## config.mk

```make
export PLATFORM = asap7
export DESIGN_NAME = pr_timer
export DESIGN_NICKNAME = d
export VERILOG_FILES = /design/src/rtl/pr_timer.sv
export SDC_FILE = /design/constraint.sdc
export NUM_CORES = 1
export LEC_CHECK = 0
export ABC_AREA = 1
export BUFFER_PORTS_ARGS = -buffer_cell BUFx2_ASAP7_75t_R
export CAP_MARGIN = 5
export CORE_UTILIZATION = 50
export CORNER = BC
export DETAILED_ROUTE_END_ITERATION = 10
export PLACE_DENSITY = 0.73
export SLEW_MARGIN = 20
export SYNTH_ARGS = -nofsm -noshare
export SYNTH_HDL_FRONTEND = slang
export SYNTH_SLANG_ARGS = --single-unit
```

## constraint.sdc

```tcl
# times in ps, capacitances in fF
create_clock -name clk -period 425 [get_ports clk]
set_input_delay 85 -clock clk [delete_from_list [all_inputs] [get_ports clk]]
set_output_delay 85 -clock clk [all_outputs]
set_load 0.5 [all_outputs]
```

## src/rtl/pr_timer.sv

```systemverilog
// Purpose: programmable interval timer (CTRL/PRESET/COUNT) with one-shot and auto-reload modes and a maskable irq.
// Latency: register writes land on the next clk edge; dout and sel are combinational; irq rises P+2 edges after En is written.
// Backpressure: none; the bus is always accepted. Optional build macro TIMER_PRESCALE_EN slows the count by PRESCALE.
module pr_timer #(
    parameter logic [31:0] BASE  = 32'h0000_7F00,
    parameter int          WIDTH = 32
`ifdef TIMER_PRESCALE_EN
    ,
    parameter int          PRESCALE = 4
`endif
) (
    input  logic        clk,
    input  logic        rst,
    input  logic [31:0] addr,
    input  logic        we,
    input  logic [31:0] din,
    output logic [31:0] dout,
    output logic        sel,
    output logic        irq
);

    localparam logic [1:0] S_IDLE = 2'd0;
    localparam logic [1:0] S_LOAD = 2'd1;
    localparam logic [1:0] S_CNT  = 2'd2;
    localparam logic [1:0] S_INT  = 2'd3;

    localparam logic [1:0] R_CTRL   = 2'd0;
    localparam logic [1:0] R_PRESET = 2'd1;
    localparam logic [1:0] R_COUNT  = 2'd2;

    logic [1:0]       state;
    logic             en;
    logic [1:0]       mode;
    logic             im;
    logic [WIDTH-1:0] preset;
    logic [WIDTH-1:0] count;
    logic             irq_flag;

    logic             wr;
    logic             wr_ctrl;
    logic             wr_preset;
    logic             tick;
    logic [1:0]       reg_idx;

    // Byte-lane bits never take part in decode; the name keeps them out of unused-signal reports.
    logic             unused_addr_bits;
    assign unused_addr_bits = ^addr[1:0];

    assign reg_idx   = addr[3:2];
    assign sel       = (addr[31:4] == BASE[31:4]);
    assign wr        = we & sel;
    assign wr_ctrl   = wr && (reg_idx == R_CTRL);
    assign wr_preset = wr && (reg_idx == R_PRESET);
    assign irq       = im & irq_flag;

`ifdef TIMER_PRESCALE_EN
    localparam int PW = (PRESCALE > 1) ? $clog2(PRESCALE) : 1;
    logic [PW-1:0] pscnt;

    assign tick = (pscnt == PW'(PRESCALE - 1));

    // Prescaler: restarts at every reload, advances only while actively counting.
    always_ff @(posedge clk) begin
        if (rst) begin
            pscnt <= '0;
        end else if (state == S_LOAD) begin
            pscnt <= '0;
        end else if ((state == S_CNT) && en) begin
            pscnt <= tick ? '0 : pscnt + PW'(1);
        end
    end
`else
    assign tick = 1'b1;
`endif

    // FSM and register file; bus writes come last so they override FSM updates on the same edge.
    always_ff @(posedge clk) begin
        if (rst) begin
            state    <= S_IDLE;
            en       <= 1'b0;
            mode     <= 2'd0;
            im       <= 1'b0;
            preset   <= '0;
            count    <= '0;
            irq_flag <= 1'b0;
        end else begin
            case (state)
                S_IDLE: begin
                    if (en) begin
                        state <= S_LOAD;
                    end
                end
                S_LOAD: begin
                    count <= preset;
                    state <= S_CNT;
                end
                S_CNT: begin
                    if (!en) begin
                        state <= S_IDLE;
                    end else if (tick) begin
                        // A count of 0 (PRESET=0) expires exactly like a count of 1.
                        if (count > WIDTH'(1)) begin
                            count <= count - WIDTH'(1);
                        end else begin
                            count    <= '0;
                            irq_flag <= 1'b1;
                            state    <= S_INT;
                        end
                    end
                end
                default: begin
                    if (mode == 2'd1) begin
                        irq_flag <= 1'b0;
                        state    <= en ? S_LOAD : S_IDLE;
                    end else begin
                        en    <= 1'b0;
                        state <= S_IDLE;
                    end
                end
            endcase

            if (wr_ctrl) begin
                en       <= din[0];
                mode     <= din[2:1];
                im       <= din[3];
                irq_flag <= 1'b0;
            end
            if (wr_preset) begin
                preset   <= din[WIDTH-1:0];
                irq_flag <= 1'b0;
            end
        end
    end

    // Read mux: zero when the device is not addressed and for the reserved slot.
    always_comb begin
        dout = 32'd0;
        if (sel) begin
            case (reg_idx)
                R_CTRL:   dout = {28'd0, im, mode, en};
                R_PRESET: dout = 32'(preset);
                R_COUNT:  dout = 32'(count);
                default:  dout = 32'd0;
            endcase
        end
    end

endmodule

```

## asap7_excerpts/config.mk

```make
# From asap7/config.mk (excerpt)
# A value set with ?= is a default, which the design's own settings replace.
export DONT_USE_CELLS          = *x1p*_ASAP7* *xp*_ASAP7*
export DONT_USE_CELLS          += SDF* ICG*
export PLACE_DENSITY ?= 0.60
export MIN_ROUTING_LAYER       ?= M2
export MIN_CLK_ROUTING_LAYER   ?= M4
export MAX_ROUTING_LAYER       ?= M7
```

## asap7_excerpts/tech.lef

```lef
# From asap7/lef/asap7_tech_1x_201209.lef (excerpt)
LAYER M1
  TYPE ROUTING ;
  DIRECTION VERTICAL ;
  PITCH 0.036 ;
  WIDTH 0.018 ;
END M1
LAYER M2
  TYPE ROUTING ;
  DIRECTION HORIZONTAL ;
  WIDTH 0.018 ;
  PITCH 0.045 0.036 ;
END M2
LAYER M3
  TYPE ROUTING ;
  DIRECTION VERTICAL ;
  PITCH 0.036 ;
  WIDTH 0.018 ;
END M3
LAYER M4
  TYPE ROUTING ;
  DIRECTION HORIZONTAL ;
  PITCH 0.048 ;
  WIDTH 0.024 ;
END M4
LAYER M5
  TYPE ROUTING ;
  DIRECTION VERTICAL ;
  PITCH 0.048 ;
  WIDTH 0.024 ;
END M5
LAYER M6
  TYPE ROUTING ;
  DIRECTION HORIZONTAL ;
  PITCH 0.064 ;
  WIDTH 0.032 ;
END M6
LAYER M7
  TYPE ROUTING ;
  DIRECTION VERTICAL ;
  PITCH 0.064 ;
  WIDTH 0.032 ;
  TYPE ROUTING ;
  DIRECTION VERTICAL ;
END M7
# From asap7/lef/asap7sc7p5t_28_R_1x_220121a.lef (excerpt)
SITE asap7sc7p5t
  CLASS CORE ;
  SIZE 0.054 BY 0.270 ;
END asap7sc7p5t
```

## asap7_excerpts/setRC.tcl

```tcl
# From asap7/setRC.tcl (excerpt)
# kohm/um and fF/um, for estimates until the routed wires are extracted.
set_layer_rc -layer M2 -resistance 4.62311E-02 -capacitance 1.84542E-01
set_layer_rc -layer M3 -resistance 3.63251E-02 -capacitance 1.53955E-01
set_layer_rc -layer M4 -resistance 2.03083E-02 -capacitance 1.89434E-01
set_layer_rc -layer M5 -resistance 1.93005E-02 -capacitance 1.71593E-01
set_layer_rc -layer M6 -resistance 1.18619E-02 -capacitance 1.76146E-01
set_layer_rc -layer M7 -resistance 1.25311E-02 -capacitance 1.47030E-01
set_wire_rc -signal -resistance 3.23151E-02 -capacitance 1.73323E-01
set_wire_rc -clock -resistance 5.13971E-02 -capacitance 1.44549E-01
```

## asap7_excerpts/cells.lib

```liberty
/* Parts of the Liberty data used for synthesis and timing (excerpt, values as in the source). It
   holds, for a selection of cell families, the type with the most instances after synthesis (run
   1). Some cells of the worst setup path after layout (run 1) are included. Delay tables are given
   for some arcs of that path, cut to the rows and columns near its slews and loads. The other
   tables are samples, cut to their first index points. All files have the units and conditions of
   the first. Everything else is left out. */
/* asap7/lib/NLDM/asap7sc7p5t_AO_RVT_FF_nldm_211120.lib.gz */
library (asap7sc7p5t_AO_RVT_FF_nldm_211120) {
  delay_model : table_lookup;
  capacitive_load_unit (1,ff);
  leakage_power_unit : "1pW";
  time_unit : "1ps";
  voltage_unit : "1V";
  input_threshold_pct_fall : 50;
  input_threshold_pct_rise : 50;
  nom_temperature : 0;
  nom_voltage : 0.77;
  output_threshold_pct_fall : 50;
  output_threshold_pct_rise : 50;
  slew_lower_threshold_pct_fall : 10;
  slew_lower_threshold_pct_rise : 10;
  slew_upper_threshold_pct_fall : 90;
  slew_upper_threshold_pct_rise : 90;
  operating_conditions (PVT_0P77V_0C) {
    process : 1;
    temperature : 0;
    voltage : 0.77;
  }
  cell (AOI21x1_ASAP7_75t_R) {
    area : 0.11664;
    leakage_power () {
      value : 80.7926;
    }
    pin (Y) {
      direction : output;
      function : "(!A1 * !B) + (!A2 * !B)";
      max_capacitance : 23.04;
    }
    pin (A1) {
      direction : input;
      capacitance : 1.23979;
    }
    pin (A2) {
      direction : input;
      capacitance : 1.08977;
    }
    pin (B) {
      direction : input;
      capacitance : 1.24162;
    }
  }
}
/* asap7/lib/NLDM/asap7sc7p5t_INVBUF_RVT_FF_nldm_220122.lib.gz */
library (asap7sc7p5t_INVBUF_RVT_FF_nldm_211120) {
  lu_table_template (delay_template_7x7_x1) {
    variable_1 : input_net_transition;
    variable_2 : total_output_net_capacitance;
  }
  cell (BUFx3_ASAP7_75t_R) {
    area : 0.08748;
    pin (Y) {
      direction : output;
      function : "A";
      max_capacitance : 92.16;
      timing () {
        related_pin : "A";
        timing_sense : positive_unate;
        timing_type : combinational;
        cell_fall (delay_template_7x7_x1) {
          index_1 ("40, 80");
          index_2 ("5.76, 11.52, 23.04, 46.08");
          values ( \
            "26.0286, 30.9357, 40.0614, 57.9568", \
            "32.795, 37.8172, 47.0131, 64.9496" \
          );
        }
      }
    }
    pin (A) {
      direction : input;
      capacitance : 0.693513;
    }
  }
  cell (INVx1_ASAP7_75t_R) {
    area : 0.04374;
    leakage_power () {
      value : 32.6162;
    }
    pin (Y) {
      direction : output;
      function : "!A";
      max_capacitance : 46.08;
      timing () {
        related_pin : "A";
        timing_sense : negative_unate;
        timing_type : combinational;
        cell_rise (delay_template_7x7_x1) {
          index_1 ("5, 10, 20");
          index_2 ("1.44, 2.88");
          values ( \
            "7.10554, 10.9386", \
            "8.77241, 12.5882", \
            "11.5546, 16.0743" \
          );
        }
      }
    }
    pin (A) {
      direction : input;
      capacitance : 0.683716;
    }
  }
}
/* asap7/lib/NLDM/asap7sc7p5t_SIMPLE_RVT_FF_nldm_211120.lib.gz */
library (asap7sc7p5t_SIMPLE_RVT_FF_nldm_250407) {
  lu_table_template (delay_template_7x7) {
    variable_1 : input_net_transition;
    variable_2 : total_output_net_capacitance;
  }
  cell (AND2x2_ASAP7_75t_R) {
    area : 0.08748;
    pin (Y) {
      direction : output;
      function : "(A * B)";
      max_capacitance : 92.16;
      timing () {
        related_pin : "A";
        timing_sense : positive_unate;
        timing_type : combinational;
        cell_fall (delay_template_7x7) {
          index_1 ("20, 40, 80");
          index_2 ("1.44, 2.88");
          values ( \
            "19.8157, 22.0731", \
            "25.0816, 27.4386", \
            "32.54, 35.0937" \
          );
        }
      }
    }
    pin (A) {
      direction : input;
      capacitance : 0.565527;
    }
    pin (B) {
      direction : input;
      capacitance : 0.577011;
    }
  }
  cell (NAND2x1_ASAP7_75t_R) {
    area : 0.08748;
    pin (Y) {
      direction : output;
      function : "(!A) + (!B)";
      max_capacitance : 46.08;
      timing () {
        related_pin : "B";
        timing_sense : negative_unate;
        timing_type : combinational;
        cell_rise (delay_template_7x7) {
          index_1 ("10, 20");
          index_2 ("1.44, 2.88");
          values ( \
            "9.91639, 13.8902", \
            "12.84, 17.2648" \
          );
        }
      }
    }
    pin (A) {
      direction : input;
      capacitance : 1.07898;
    }
    pin (B) {
      direction : input;
      capacitance : 1.08055;
    }
  }
  cell (NOR2x1_ASAP7_75t_R) {
    area : 0.08748;
    pin (Y) {
      direction : output;
      function : "(!A * !B)";
      max_capacitance : 46.08;
      timing () {
        related_pin : "A";
        timing_sense : negative_unate;
        timing_type : combinational;
        cell_fall (delay_template_7x7) {
          index_1 ("10, 20");
          index_2 ("0.72, 1.44, 2.88");
          values ( \
            "8.47459, 10.2766, 13.7406", \
            "10.7685, 13.0528, 16.8839" \
          );
        }
      }
    }
    pin (A) {
      direction : input;
      capacitance : 1.08944;
    }
    pin (B) {
      direction : input;
      capacitance : 1.10419;
    }
  }
}
/* asap7/lib/NLDM/asap7sc7p5t_SEQ_RVT_FF_nldm_220123.lib */
library (asap7sc7p5t_SEQ_RVT_FF_nldm_220123) {
  power_lut_template (passive_power_template_7x1) {
    variable_1 : input_transition_time;
  }
  cell (DFFHQNx1_ASAP7_75t_R) {
    area : 0.2916;
    leakage_power () {
      value : 150.698;
    }
    pin (QN) {
      direction : output;
      function : "IQN";
      max_capacitance : 46.08;
    }
    pin (CLK) {
      direction : input;
      capacitance : 0.52201;
      internal_power () {
        when : "(!D * !QN)";
        fall_power (passive_power_template_7x1) {
          index_1 ("5, 10, 20");
          values ( \
            "0.729938, 0.724046, 0.718802" \
          );
        }
      }
    }
    pin (D) {
      direction : input;
      capacitance : 0.62135;
    }
    ff (IQN,IQNN) {
      clocked_on : "CLK";
      next_state : "!D";
    }
  }
}
```

# After elaboration in Yosys (flattened, before gate mapping)

Cells that the tools add are included.

Register bits after elaboration: 71
Bits in latches: 0
Bits in writable memories: 0
Bits in read-only memories: 0
Input port bits: 67
Output and inout bits: 34
Logic and storage cells: 55
Memories kept: 0

$add $sub $neg: 1
Multiply operators: 0
Div/mod/pow operators: 0
Magnitude comparators: 1
Eq/ne operators: 12
Shift operators: 0
Mux-type cells: 18
Bitwise gates (word level): 3
Reduce and logical (&&, ||, !) cells: 13

Operators with widths:

| operator              | count |
|---|---|
| $mux 32               | 3 |
| $pmux 32 s3           | 1 |
| $pmux 32 s2           | 1 |
| $gt 32x1->1 const B   | 1 |
| $sub 32x1->32 const B | 1 |
| $eq 28x11->1 const B  | 1 |
| $mux 1                | 8 |
| $ne 2x2->1 const B    | 4 |
| $eq 2x1->1 const B    | 3 |
| $mux 2                | 3 |
| $pmux 2 s3            | 1 |
| $reduce_and 2->1      | 3 |
| $reduce_or 3->1       | 2 |
| $eq 2x2->1 const B    | 2 |
| $logic_not 2->1       | 2 |
| $reduce_and 4->1      | 1 |
| $reduce_bool 2->1     | 2 |
| $ne 3x3->1 const B    | 1 |
| $and 1x1->1           | 2 |
| $logic_and 1x1->1     | 2 |
| $ne 2x1->1 const B    | 1 |
| $pmux 1 s2            | 1 |
| $reduce_or 2->1       | 1 |
| $not 1->1             | 1 |

# Logic depth before layout (Yosys ltp)

Gate-level depths: netlist (run 1).

Depth after elaboration: 5
Mapped depth: 10
Gate-level depth less buffers: 9

# Least setup slack after synthesis (run 1)

OpenSTA, ideal clock, no wires.

Path kind: input -> output
Start point: in addr[13]
End point: out dout[24]
Arrival: 190.1 ps
Data required time: 340.0 ps
Path slack: 149.9 ps
Cell stages on the path: 7
Buffers on the path: 1
Path through: AND2x2 > NAND2x1 > NOR2x1 > NAND2x1 > NOR2x1 > BUFx2 > AND2x2

Longest elaborated chain between the ends: 2

Ends and longest elaborated chain:

| element      | line | source |
|---|---|---|
| from (decl)  | 14   | `input logic [31:0] addr,` |
| $eq 28x11->1 | 50   | `assign sel = (addr[31:4] == BASE[31:4]);` |
| net sel      | 18   | `output logic sel,` |
| $mux 32      | 138  | `if (sel) begin` |
| to (decl)    | 17   | `output logic [31:0] dout,` |

The timed path passes the listed nets, and every way through them passes these cells.

# Final worst setup path (run 1)

Start point: in addr[11]
End point: out dout[19]

Longest elaborated chain between the ends: 2

Ends and longest elaborated chain:

| element      | line |
|---|---|
| $eq 28x11->1 | 50 |
| $mux 32      | 138 |

Every way passes these cells.

# The excerpt's cells in the synthesized netlist (run 1)

Instances and area:

| library cell                  | count | area of all instances (um^2) |
|---|---|---|
| INVx1                         | 92    | 4.024 |
| DFFHQNx1                      | 71    | 20.704 |
| AOI21x1                       | 70    | 8.165 |
| NAND2x1                       | 65    | 5.686 |
| NOR2x1                        | 64    | 5.599 |
| AND2x2                        | 45    | 3.937 |
| BUFx3                         | 9     | 0.787 |
| types not in the excerpt (22) | 301   | 34.846 |
| all cells                     | 717   | 83.748 |

# Worst setup path after layout (run 1), arc by arc

Loads are pin plus wire capacitance. Wire resistance can move a delay away from a plain table lookup.

Path kind: input -> output
Input arrival: 85.0 ps

Arc by arc:

| library cell | timing arc | transitions  | input wire delay (ps) | slew at the input (ps) | fanout | output load (fF) | cell delay (ps) | arrival at the output (ps) |
|---|---|---|---|---|---|---|---|---|
| BUFx2        | A to Y     | fall to fall | 0.0                   | 0.1                    | 1      | 1.15             | 11.3            | 96.3 |
| NAND2x1      | A to Y     | fall to rise | 0.1                   | 6.2                    | 1      | 1.09             | 9.2             | 105.6 |
| NOR2x1       | A to Y     | rise to fall | 0.1                   | 11.5                   | 1      | 0.89             | 9.2             | 115.0 |
| INVx1        | A to Y     | fall to rise | 0.1                   | 9.8                    | 2      | 1.84             | 9.7             | 124.8 |
| NOR2x1       | B to Y     | rise to fall | 0.1                   | 13.6                   | 1      | 1.20             | 9.2             | 134.1 |
| NAND2x1      | B to Y     | fall to rise | 0.1                   | 12.1                   | 2      | 1.94             | 11.8            | 146.0 |
| NOR2x1       | B to Y     | rise to fall | 0.2                   | 17.3                   | 17     | 13.00            | 34.7            | 180.9 |
| BUFx3        | A to Y     | fall to fall | 1.0                   | 76.0                   | 18     | 12.51            | 36.0            | 218.0 |
| AND2x2       | A to Y     | fall to fall | 3.8                   | 30.0                   | 1      | 0.80             | 21.4            | 243.1 |
| BUFx2        | A to Y     | fall to fall | 0.1                   | 6.3                    | 1      | 0.85             | 12.9            | 256.1 |

Arrival: 256.2 ps
Data required time: 340.0 ps
Path slack: 83.8 ps

==> results of run 1 <==
-- logic make-up (layout without fill, tap and decap cells) --
| logic type | after synthesis | after routing |
|---|---|---|
| AOI/OAI and AO/OA | 239 | 239 |
| xor gates and xnor gates | 13 | 13 |
| buffers and inverters | 139 | 216 |
| DFF | 71 | 71 |
| and+or+nand+nor | 255 | 255 |
-- worst max-delay path, delay by kind of cell --
kind,cells,cell delay (ps)
AND/OR/NAND/NOR,6,96
buffers and inverters,4,70
-- report_power, final --
group / internal (W) / switching, W
clock network: 0.000113 / 0.0000937
logic: 0.0000133 / 0.0000260
registers: 0.000251 / 0.00000000748
total: 0.000377 / 0.000120
-- metrics by stage --
step	power, W	hold WS (ps)
5_1_grt	0.000505	46.6
2_1_floorplan	0.000284	42.0
6_report	0.000497	45.3
3_3_place_gp	0.000299	44.9
3_5_place_dp	0.000299	44.9
4_1_cts	0.000497	45.1
-- path summary, 6_finish.rpt --
| path | startpoint | endpoint | slack (ps) | cells past startpoint |
|---|---|---|---|---|
| min reg2reg | preset[5]$_SDFFE_PP0P_ | preset[5]$_SDFFE_PP0P_ | 45 | 3 |
| min | preset[5]$_SDFFE_PP0P_ | preset[5]$_SDFFE_PP0P_ | 45 | 3 |
| max | addr[11] | dout[19] | 84 | 10 |
| max reg2reg | state[1]$_SDFFE_PP0P_ | count[17]$_SDFFE_PP0P_ | 159 | 8 |
-- layout by cell type (no fill, tap or decap), drive strengths merged, types with 9 or more instances in the layout --
cell type  netlist  final
XOR2            12     12
OA21            27     27
BUF             44    120
AOI21           70     70
DFFHQN          71     71
OAI21           55     55
AND4            12     12
AND3             9      9
AO22            30     30
AO21            55     55
NAND2           73     73
NOR2            71     71
INV             95     96
AND2            45     45
NAND3           39     39
-- flip-flops by register name, indices dropped and copies added, names as in the netlist --
name / count
count: 32
mode: 2
preset: 32
en: 1
state: 2
im: 1
irq_flag: 1
-- area by class of cell --
cell class / instances / area [um2] / area share
clock buffers: 15 / 1.92 / 0.0208
clock inverters: 1 / 0.0729 / 0.000788
inverters: 95 / 4.20 / 0.0454
multi-input cells: 507 / 55.2 / 0.596
flip-flops and latches: 71 / 20.7 / 0.224
well taps: 94 / 2.74 / 0.0296
repair buffers: 105 / 7.76 / 0.0838
-- metal layers --
metal  part of all wire  global-route usage
M2                 0.37               0.217
M3                 0.50               0.204
M4                0.098              0.0318
M5                0.031              0.0285
M6                    0                   0
M7                    0                   0
==> impl_metrics.tcl, run 1 <==
set metrics [dict create \
    start_util 0.511 \
    grt_pass1_wl_um 2890 \
    cts_max_level 3 \
    dieArea_um2 223 \
    cts_setup_buffers 0 \
    yosysTopAreaCell "DFFHQNx1" \
    ys_types 29 \
    utilization 0.565 \
    cts_resized 0 \
    crit_path_max_incr_delay_ps 36 \
    maxSlewHeadroom 0.417 \
    cp_common_cell "NOR2x1" \
    synth_area_per_cell_um2 0.117 \
    synth_warnings 1 \
    antenna-diode-count 0 \
    tightest_slew_ps 187 \
    worstPathMaxFanout 18 \
    synth_comb_area_leader "simple AND/OR/NAND/NOR gates" \
    async_reset_ff_frac 0 \
    yosys.area_share.simple 0.318 \
    core_um2 164 \
    drc 0 \
    end_kind "primary output" \
    post_drt_via_cell_ratio 7.06 \
    worstPathRequired_ps 340 \
    cts-root-buf "BUFx4" \
    netlist_instances 717 \
    fillers 867 \
    power.density_nw_per_um2 5370 \
    ant_nets 0 \
    preCtsSetupSlack_ps 82.7 \
    wire_per_inst_um 2.02 \
    die_h_um 14.9 \
    min_path_type "reg -> reg" \
    worstSkewPairLatency_ps 48 \
    cp-start-kind "primary input" \
    setup_tns_ps 0 \
    first_global_vias 5988 \
    nNetsFinal 856 \
    synth_seq_cells 71 \
    arrival_ps 256 \
    slew_violations 0 \
    numCtsBuffers 9 \
    status "complete, no violations" \
    period_needed_ps 341 \
    netlist.area_leader.share 0.247 \
    netlist_area_um2 83.7 \
    skew_ps 3.57 \
    finalCritPeriodShare 0.803 \
    finalWorstSetupSlack_ps 83.8 \
    synth_compound_area_frac 0.316 \
    area_growth_pct 10.5 \
    synth_common_cells "INVx1, DFFHQNx1, AOI21x1" \
    io_pins 101 \
    setup_viol 0 \
    wl_m4_um 175 \
    vias 6267 \
    stdcell_count 888 \
    ir_drop_v 0.00184 \
    crit_chain "BUFx2 -> NAND2x1 -> NOR2x1 -> INVx1 -> NOR2x1 -> NAND2x1 -> NOR2x1 -> BUFx3 -> AND2x2 -> BUFx2" \
    grt_max_degree 45 \
    ys.flop_type "DFFHQNx1" \
    synth_xor_area_frac 0.0249 \
    wl_m3_um 898 \
    cts_tree "done" \
    hold_violations 0 \
    dr.first_iter.drc_count 110 \
    rsz0062_at_grt "false" \
    synth-adder-area-share 0 \
    cap_viol_max_count 0 \
    slowest_stage "BUFx3" \
    wl_m2_um 660 \
    max_freq_ghz 2.93 \
    synth.yosys.seq_area_share 0.247 \
    cts_sinks 71 \
    chipWidth_um 14.9 \
    dp_hpwl_um 1370 \
    grt_use_total 0.0992 \
    gr-total-overflow 0 \
    placedCellCount 872 \
    leakage_nw 62.3 \
    drtPass1Iterations 4 \
    portBuffers 98 \
    criticalPathCategory "in -> out" \
    ys_top_cells_by_area "DFFHQNx1, AOI21x1, OAI21x1, NAND3x1, NAND2x1" \
    drive_above_1_share 0.285 \
    drt-total-wl_um 1790 \
    gp_congestion 0.577 \
    clk_path_buf_depth 2 \
    clk_transition_reported_paths_ps 17 \
    dpl_cell_area_um2 90.6 \
    synth.most_common_cell "INVx1" \
    rows 47 \
    synth_nets 784 \
    ctsHoldBuffers 0 \
    design_area_um2 92.6 \
]
Note: power is estimated with default switching activity, not from simulation.
==> run 2: changes to the inputs <==
--- a/config.mk
+++ b/config.mk
@@ -11,7 +11,7 @@
 export CORE_UTILIZATION = 50
 export CORNER = BC
 export DETAILED_ROUTE_END_ITERATION = 10
-export PLACE_DENSITY = 0.73
+export PLACE_DENSITY = 0.76
 export SLEW_MARGIN = 20
 export SYNTH_ARGS = -nofsm -noshare
 export SYNTH_HDL_FRONTEND = slang
==> constraint.sdc (replaced) <==
# times in ps, capacitances in fF
create_clock -name clk -period 280 [get_ports clk]
set_input_delay 56 -clock clk [delete_from_list [all_inputs] [get_ports clk]]
set_output_delay 56 -clock clk [all_outputs]
set_load 0.5 [all_outputs]
==> impl_metrics.tcl, run 2 (synthesis gave the netlist of run 1 again) <==
set metrics [dict create \
    design_area_um2 93.3 \
    grt_pass1_wl_um 2870 \
    io_pins 101 \
    maxSlewHeadroom 0.593 \
    max_freq_ghz 4.05 \
    dpl_cell_area_um2 91.8 \
    finalWorstSetupSlack_ps 33.4 \
    reg2reg_from "count[22]$_SDFFE_PP0P_" \
    final_cell_mix "BUFx2, INVx1, DFFHQNx1, AOI21x1, NAND2x1" \
    skew_ps 4.06 \
    first_global_vias 6088 \
    gp_congestion 0.562 \
    crit_start "addr[11]" \
    status "complete, no violations" \
    end_kind "primary output" \
    regArea_um2 20.7 \
    drive_above_1_share 0.292 \
    tightest_slew_ps 130 \
    multi_input_area_um2 55.2 \
    chipWidth_um 14.9 \
    preCtsSetupSlack_ps 34.2 \
    start_util 0.511 \
    cts_tree "done" \
    dp_hpwl_um 1410 \
    setup_tns_ps 0 \
    min_path_type "in -> reg" \
    clk_transition_reported_paths_ps 18 \
    cap_viol_max_count 0 \
    rows 47 \
    portBuffers 98 \
    clk_path_buf_depth 2 \
    layout_commonest_cell "BUFx2" \
    fillers 865 \
    cts-root-buf "BUFx4" \
    wire_per_inst_um 1.97 \
    grt_use_total 0.0978 \
    criticalPathCategory "in -> out" \
    numCtsBuffers 9 \
    vias 6230 \
    gr-total-overflow 0 \
    drc 0 \
    hold_violations 0 \
    worstPathMaxFanout 34 \
    ant_nets 0 \
    setup_viol 0 \
    nNetsFinal 865 \
    post_drt_via_cell_ratio 6.95 \
    arrival_ps 191 \
    slew_violations 0 \
    whs_ps 24.0 \
    core_um2 164 \
    grt_max_degree 45 \
    cp-start-kind "primary input" \
    ctsHoldBuffers 0 \
    period_needed_ps 247 \
    antenna-diode-count 0 \
    finalPower_w 0.000707 \
    worstPathRequired_ps 224 \
    cts_max_level 3 \
    finalCritPeriodShare 0.881 \
    area_growth_pct 11.5 \
    dr.first_iter.drc_count 92 \
    drtPass1Iterations 4 \
    cts_sinks 71 \
    die_h_um 14.9 \
    power.density_nw_per_um2 7580 \
    ir_drop_v 0.00309 \
    drt-total-wl_um 1770 \
    leakage_nw 63.5 \
    reg.largest.list "count (32), preset (32)" \
    rsz0062_at_grt "false" \
    dieArea_um2 223 \
    cts_resized 0 \
    worstSkewPairLatency_ps 48 \
    hp-start "din[9]" \
    cts_setup_buffers 0 \
]
run 2: final timing paths:
kind	end	slack [ps]	depth (start not counted)
min	preset[9]$_SDFFE_PP0P_	24	3
max reg2reg	count[30]$_SDFFE_PP0P_	48	8
max	dout[21]	33	10
min reg2reg	preset[10]$_SDFFE_PP0P_	46	3
run 2: power breakdown:
part	leakage, nW	switching [W]	internal (W)
clock network	1.22	0.000142	0.000123
registers	11.7	0.0000000112	0.000380
logic	50.5	0.0000395	0.0000225
total	63.5	0.000181	0.000526
run 2: metal layers:
layer  track usage  routed length [um]
M3           0.211                 918
M2           0.208                 626
M5          0.0237                  56
M6               0                   0
M4          0.0295                 167
M7               0                   0
run 2: cell type report:
type | count | area share
clock buffer | 13 | 0.0152
clock inverter | 2 | 0.00187
inverter | 95 | 0.0450
multi-input combinational | 507 | 0.591
sequential | 71 | 0.222
tap | 94 | 0.0294
timing repair buffer | 114 | 0.0959
run 2: critical path, stage by stage:
cell and delay [ps]:
BUFx2 11, NAND2x1 10, NOR2x1 9, INVx1 10, NOR2x1 9, NAND2x1 12, NOR2x1 11, BUFx6f 21
AND2x2 22, BUFx2 13
run 2: through the flow:
| step | std cells | utilization |
|---|---|---|
| after floorplan | 717 | - |
| after global placement | 881 | 0.560 |
| after detailed placement | 881 | 0.560 |
| after CTS | 896 | 0.570 |
| after global routing | 896 | 0.570 |
| final | 896 | 0.570 |
==> run 3: changes to the inputs <==
--- a/config.mk
+++ b/config.mk
@@ -11,8 +11,9 @@
 export CORE_UTILIZATION = 50
 export CORNER = BC
 export DETAILED_ROUTE_END_ITERATION = 10
+export GPL_TIMING_DRIVEN = 0
 export PLACE_DENSITY = 0.76
-export SLEW_MARGIN = 20
+export RECOVER_POWER = 25
 export SYNTH_ARGS = -nofsm -noshare
 export SYNTH_HDL_FRONTEND = slang
 export SYNTH_SLANG_ARGS = --single-unit
==> impl_metrics.tcl, run 3 (synthesis gave the netlist of run 1 again) <==
set metrics [dict create \
    status "complete, no violations" \
    p_sw_frac 0.233 \
    worstPathRequired_ps 224 \
    period_needed_ps 262 \
    placedCellCount 908 \
    clk_transition_reported_paths_ps 19 \
    drtPass1Iterations 4 \
    gp_congestion 0.597 \
    finalWorstSetupSlack_ps 17.9 \
    final_cell_mix "BUFx2, INVx1, DFFHQNx1, AOI21x1, NAND2x1" \
    setup_tns_ps 0 \
    grt_max_degree 14 \
    crit_path_max_incr_delay_ps 30 \
    cts_max_level 3 \
    wire_per_inst_um 2.03 \
    post_drt_via_cell_ratio 6.90 \
    cts_sinks 71 \
    pwr-share-seq 0.440 \
    antenna-diode-count 0 \
    power.density_nw_per_um2 8970 \
    area_growth_pct 14.8 \
    nNetsFinal 892 \
    layout_commonest_cell "BUFx2" \
    min_to "en$_SDFFE_PP0P_" \
    leakage_nw 66.0 \
    cp-start-kind "primary input" \
    start_util 0.511 \
    first_global_vias 6251 \
    cts_setup_buffers 0 \
    worstSkewPairLatency_ps 49 \
    io_pins 101 \
    cap_viol_max_count 0 \
    ir_drop_v 0.00346 \
    ctsHoldBuffers 0 \
    dr.first_iter.drc_count 74 \
    max_freq_ghz 3.82 \
    clk_path_buf_depth 2 \
    whs_ps 23.3 \
    maxSlewHeadroom 0.743 \
    reg2reg_from "state[1]$_SDFFE_PP0P_" \
    finalCritPeriodShare 0.936 \
    core_um2 164 \
    cts_tree "done" \
    slowest_stage "BUFx2" \
    drc 0 \
    rows 47 \
    drive_above_1_share 0.313 \
    ant_nets 0 \
    whs_path_depth 3 \
    power_frac_comb 0.075 \
    drt-total-wl_um 1880 \
    grt_pass1_wl_um 3010 \
    critPathBufInv 4 \
    die_h_um 14.9 \
    dieArea_um2 223 \
    min_path_type "in -> reg" \
    chipWidth_um 14.9 \
    hold_violations 0 \
    worstRegToRegCells 7 \
    criticalPathCategory "in -> out" \
    end_kind "primary output" \
    worstPathMaxFanout 10 \
    clkPwrFrac 0.484 \
    cts_resized 0 \
    cts-root-buf "BUFx4" \
    skew_ps 4.24 \
    hp-start "din[0]" \
    slew_violations 0 \
    vias 6377 \
    gr-total-overflow 0 \
    r2r_end "count[10]$_SDFFE_PP0P_" \
    grt_use_total 0.104 \
    reg2reg_setup_slack_ps 59 \
    arrival_ps 206 \
    p_int_w 0.000661 \
    dp_hpwl_um 1560 \
    stdcell_count 924 \
    reg.largest.list "count (32), preset (32)" \
    critPathTopFamily "simple AND/OR/NAND/NOR gates" \
    preCtsSetupSlack_ps 20.0 \
    tightest_slew_ps 82.2 \
    numCtsBuffers 9 \
    setup_viol 0 \
    switching_power_w 0.000201 \
    rsz0062_at_grt "false" \
    portBuffers 97 \
    crit_chain "BUFx2 -> NAND2x1 -> NOR2x1 -> INVx1 -> NOR2x1 -> NAND2x1 -> NOR2x1 -> BUFx2 -> AND2x2 -> BUFx2" \
    utilization 0.587 \
]
[run 3: layer usage]
metal	part of all wire	up-vias	wire length, um	track usage
M5	0.047	0	89	0.0400
M1	-	2580	-	-
M6	0	0	0	0
M4	0.084	88	158	0.0226
M3	0.50	326	944	0.218
M2	0.36	3383	685	0.223
M7	0	-	0	0
[run 3: per-stage QoR]
step | instance area, um2 | total power [W]
finish | 96.2 | 0.000862
global route | 96.2 | 0.000876
CTS | 96.4 | 0.000863
detailed placement | 93.6 | 0.000460
global placement | 93.6 | 0.000459
floorplan | 83.7 | 0.000430
[run 3: worst max path at each step]
stage          startpoint  endpoint  slack, ps  cells past startpoint
2_1_floorplan    addr[13]  dout[24]         63                      7
3_3_place_gp     addr[11]  dout[30]         21                     10
3_5_place_dp     addr[11]  dout[28]         20                     10
4_1_cts          addr[11]  dout[25]         20                     10
5_1_grt          addr[11]  dout[28]         11                     10
6_report         addr[11]  dout[25]         18                     10
[run 3: tightest hold or removal path, stage by stage]
cell and delay, ps:
BUFx2 13, OAI21x1 9, NOR2x1 6
[run 3: final cells by class]
type	instances	area, um2
plain buffers	44	3.56
clock buffers	14	2.58
clock inverters	2	0.219
fillers	870	67.6
inverters	95	4.18
multi-input cells	507	55.1
flip-flops and latches	71	20.7
well taps	94	2.74
repair buffers	97	7.07
[run 3: power by group through the flow]
stage               combinational [W]  clock (W)  sequential (W)
floorplan                   0.0000356          0        0.000395
detailed placement          0.0000652          0        0.000395
global placement            0.0000644          0        0.000395
global route                0.0000677   0.000429        0.000379
CTS                         0.0000652   0.000418        0.000380
finish                      0.0000651   0.000417        0.000380
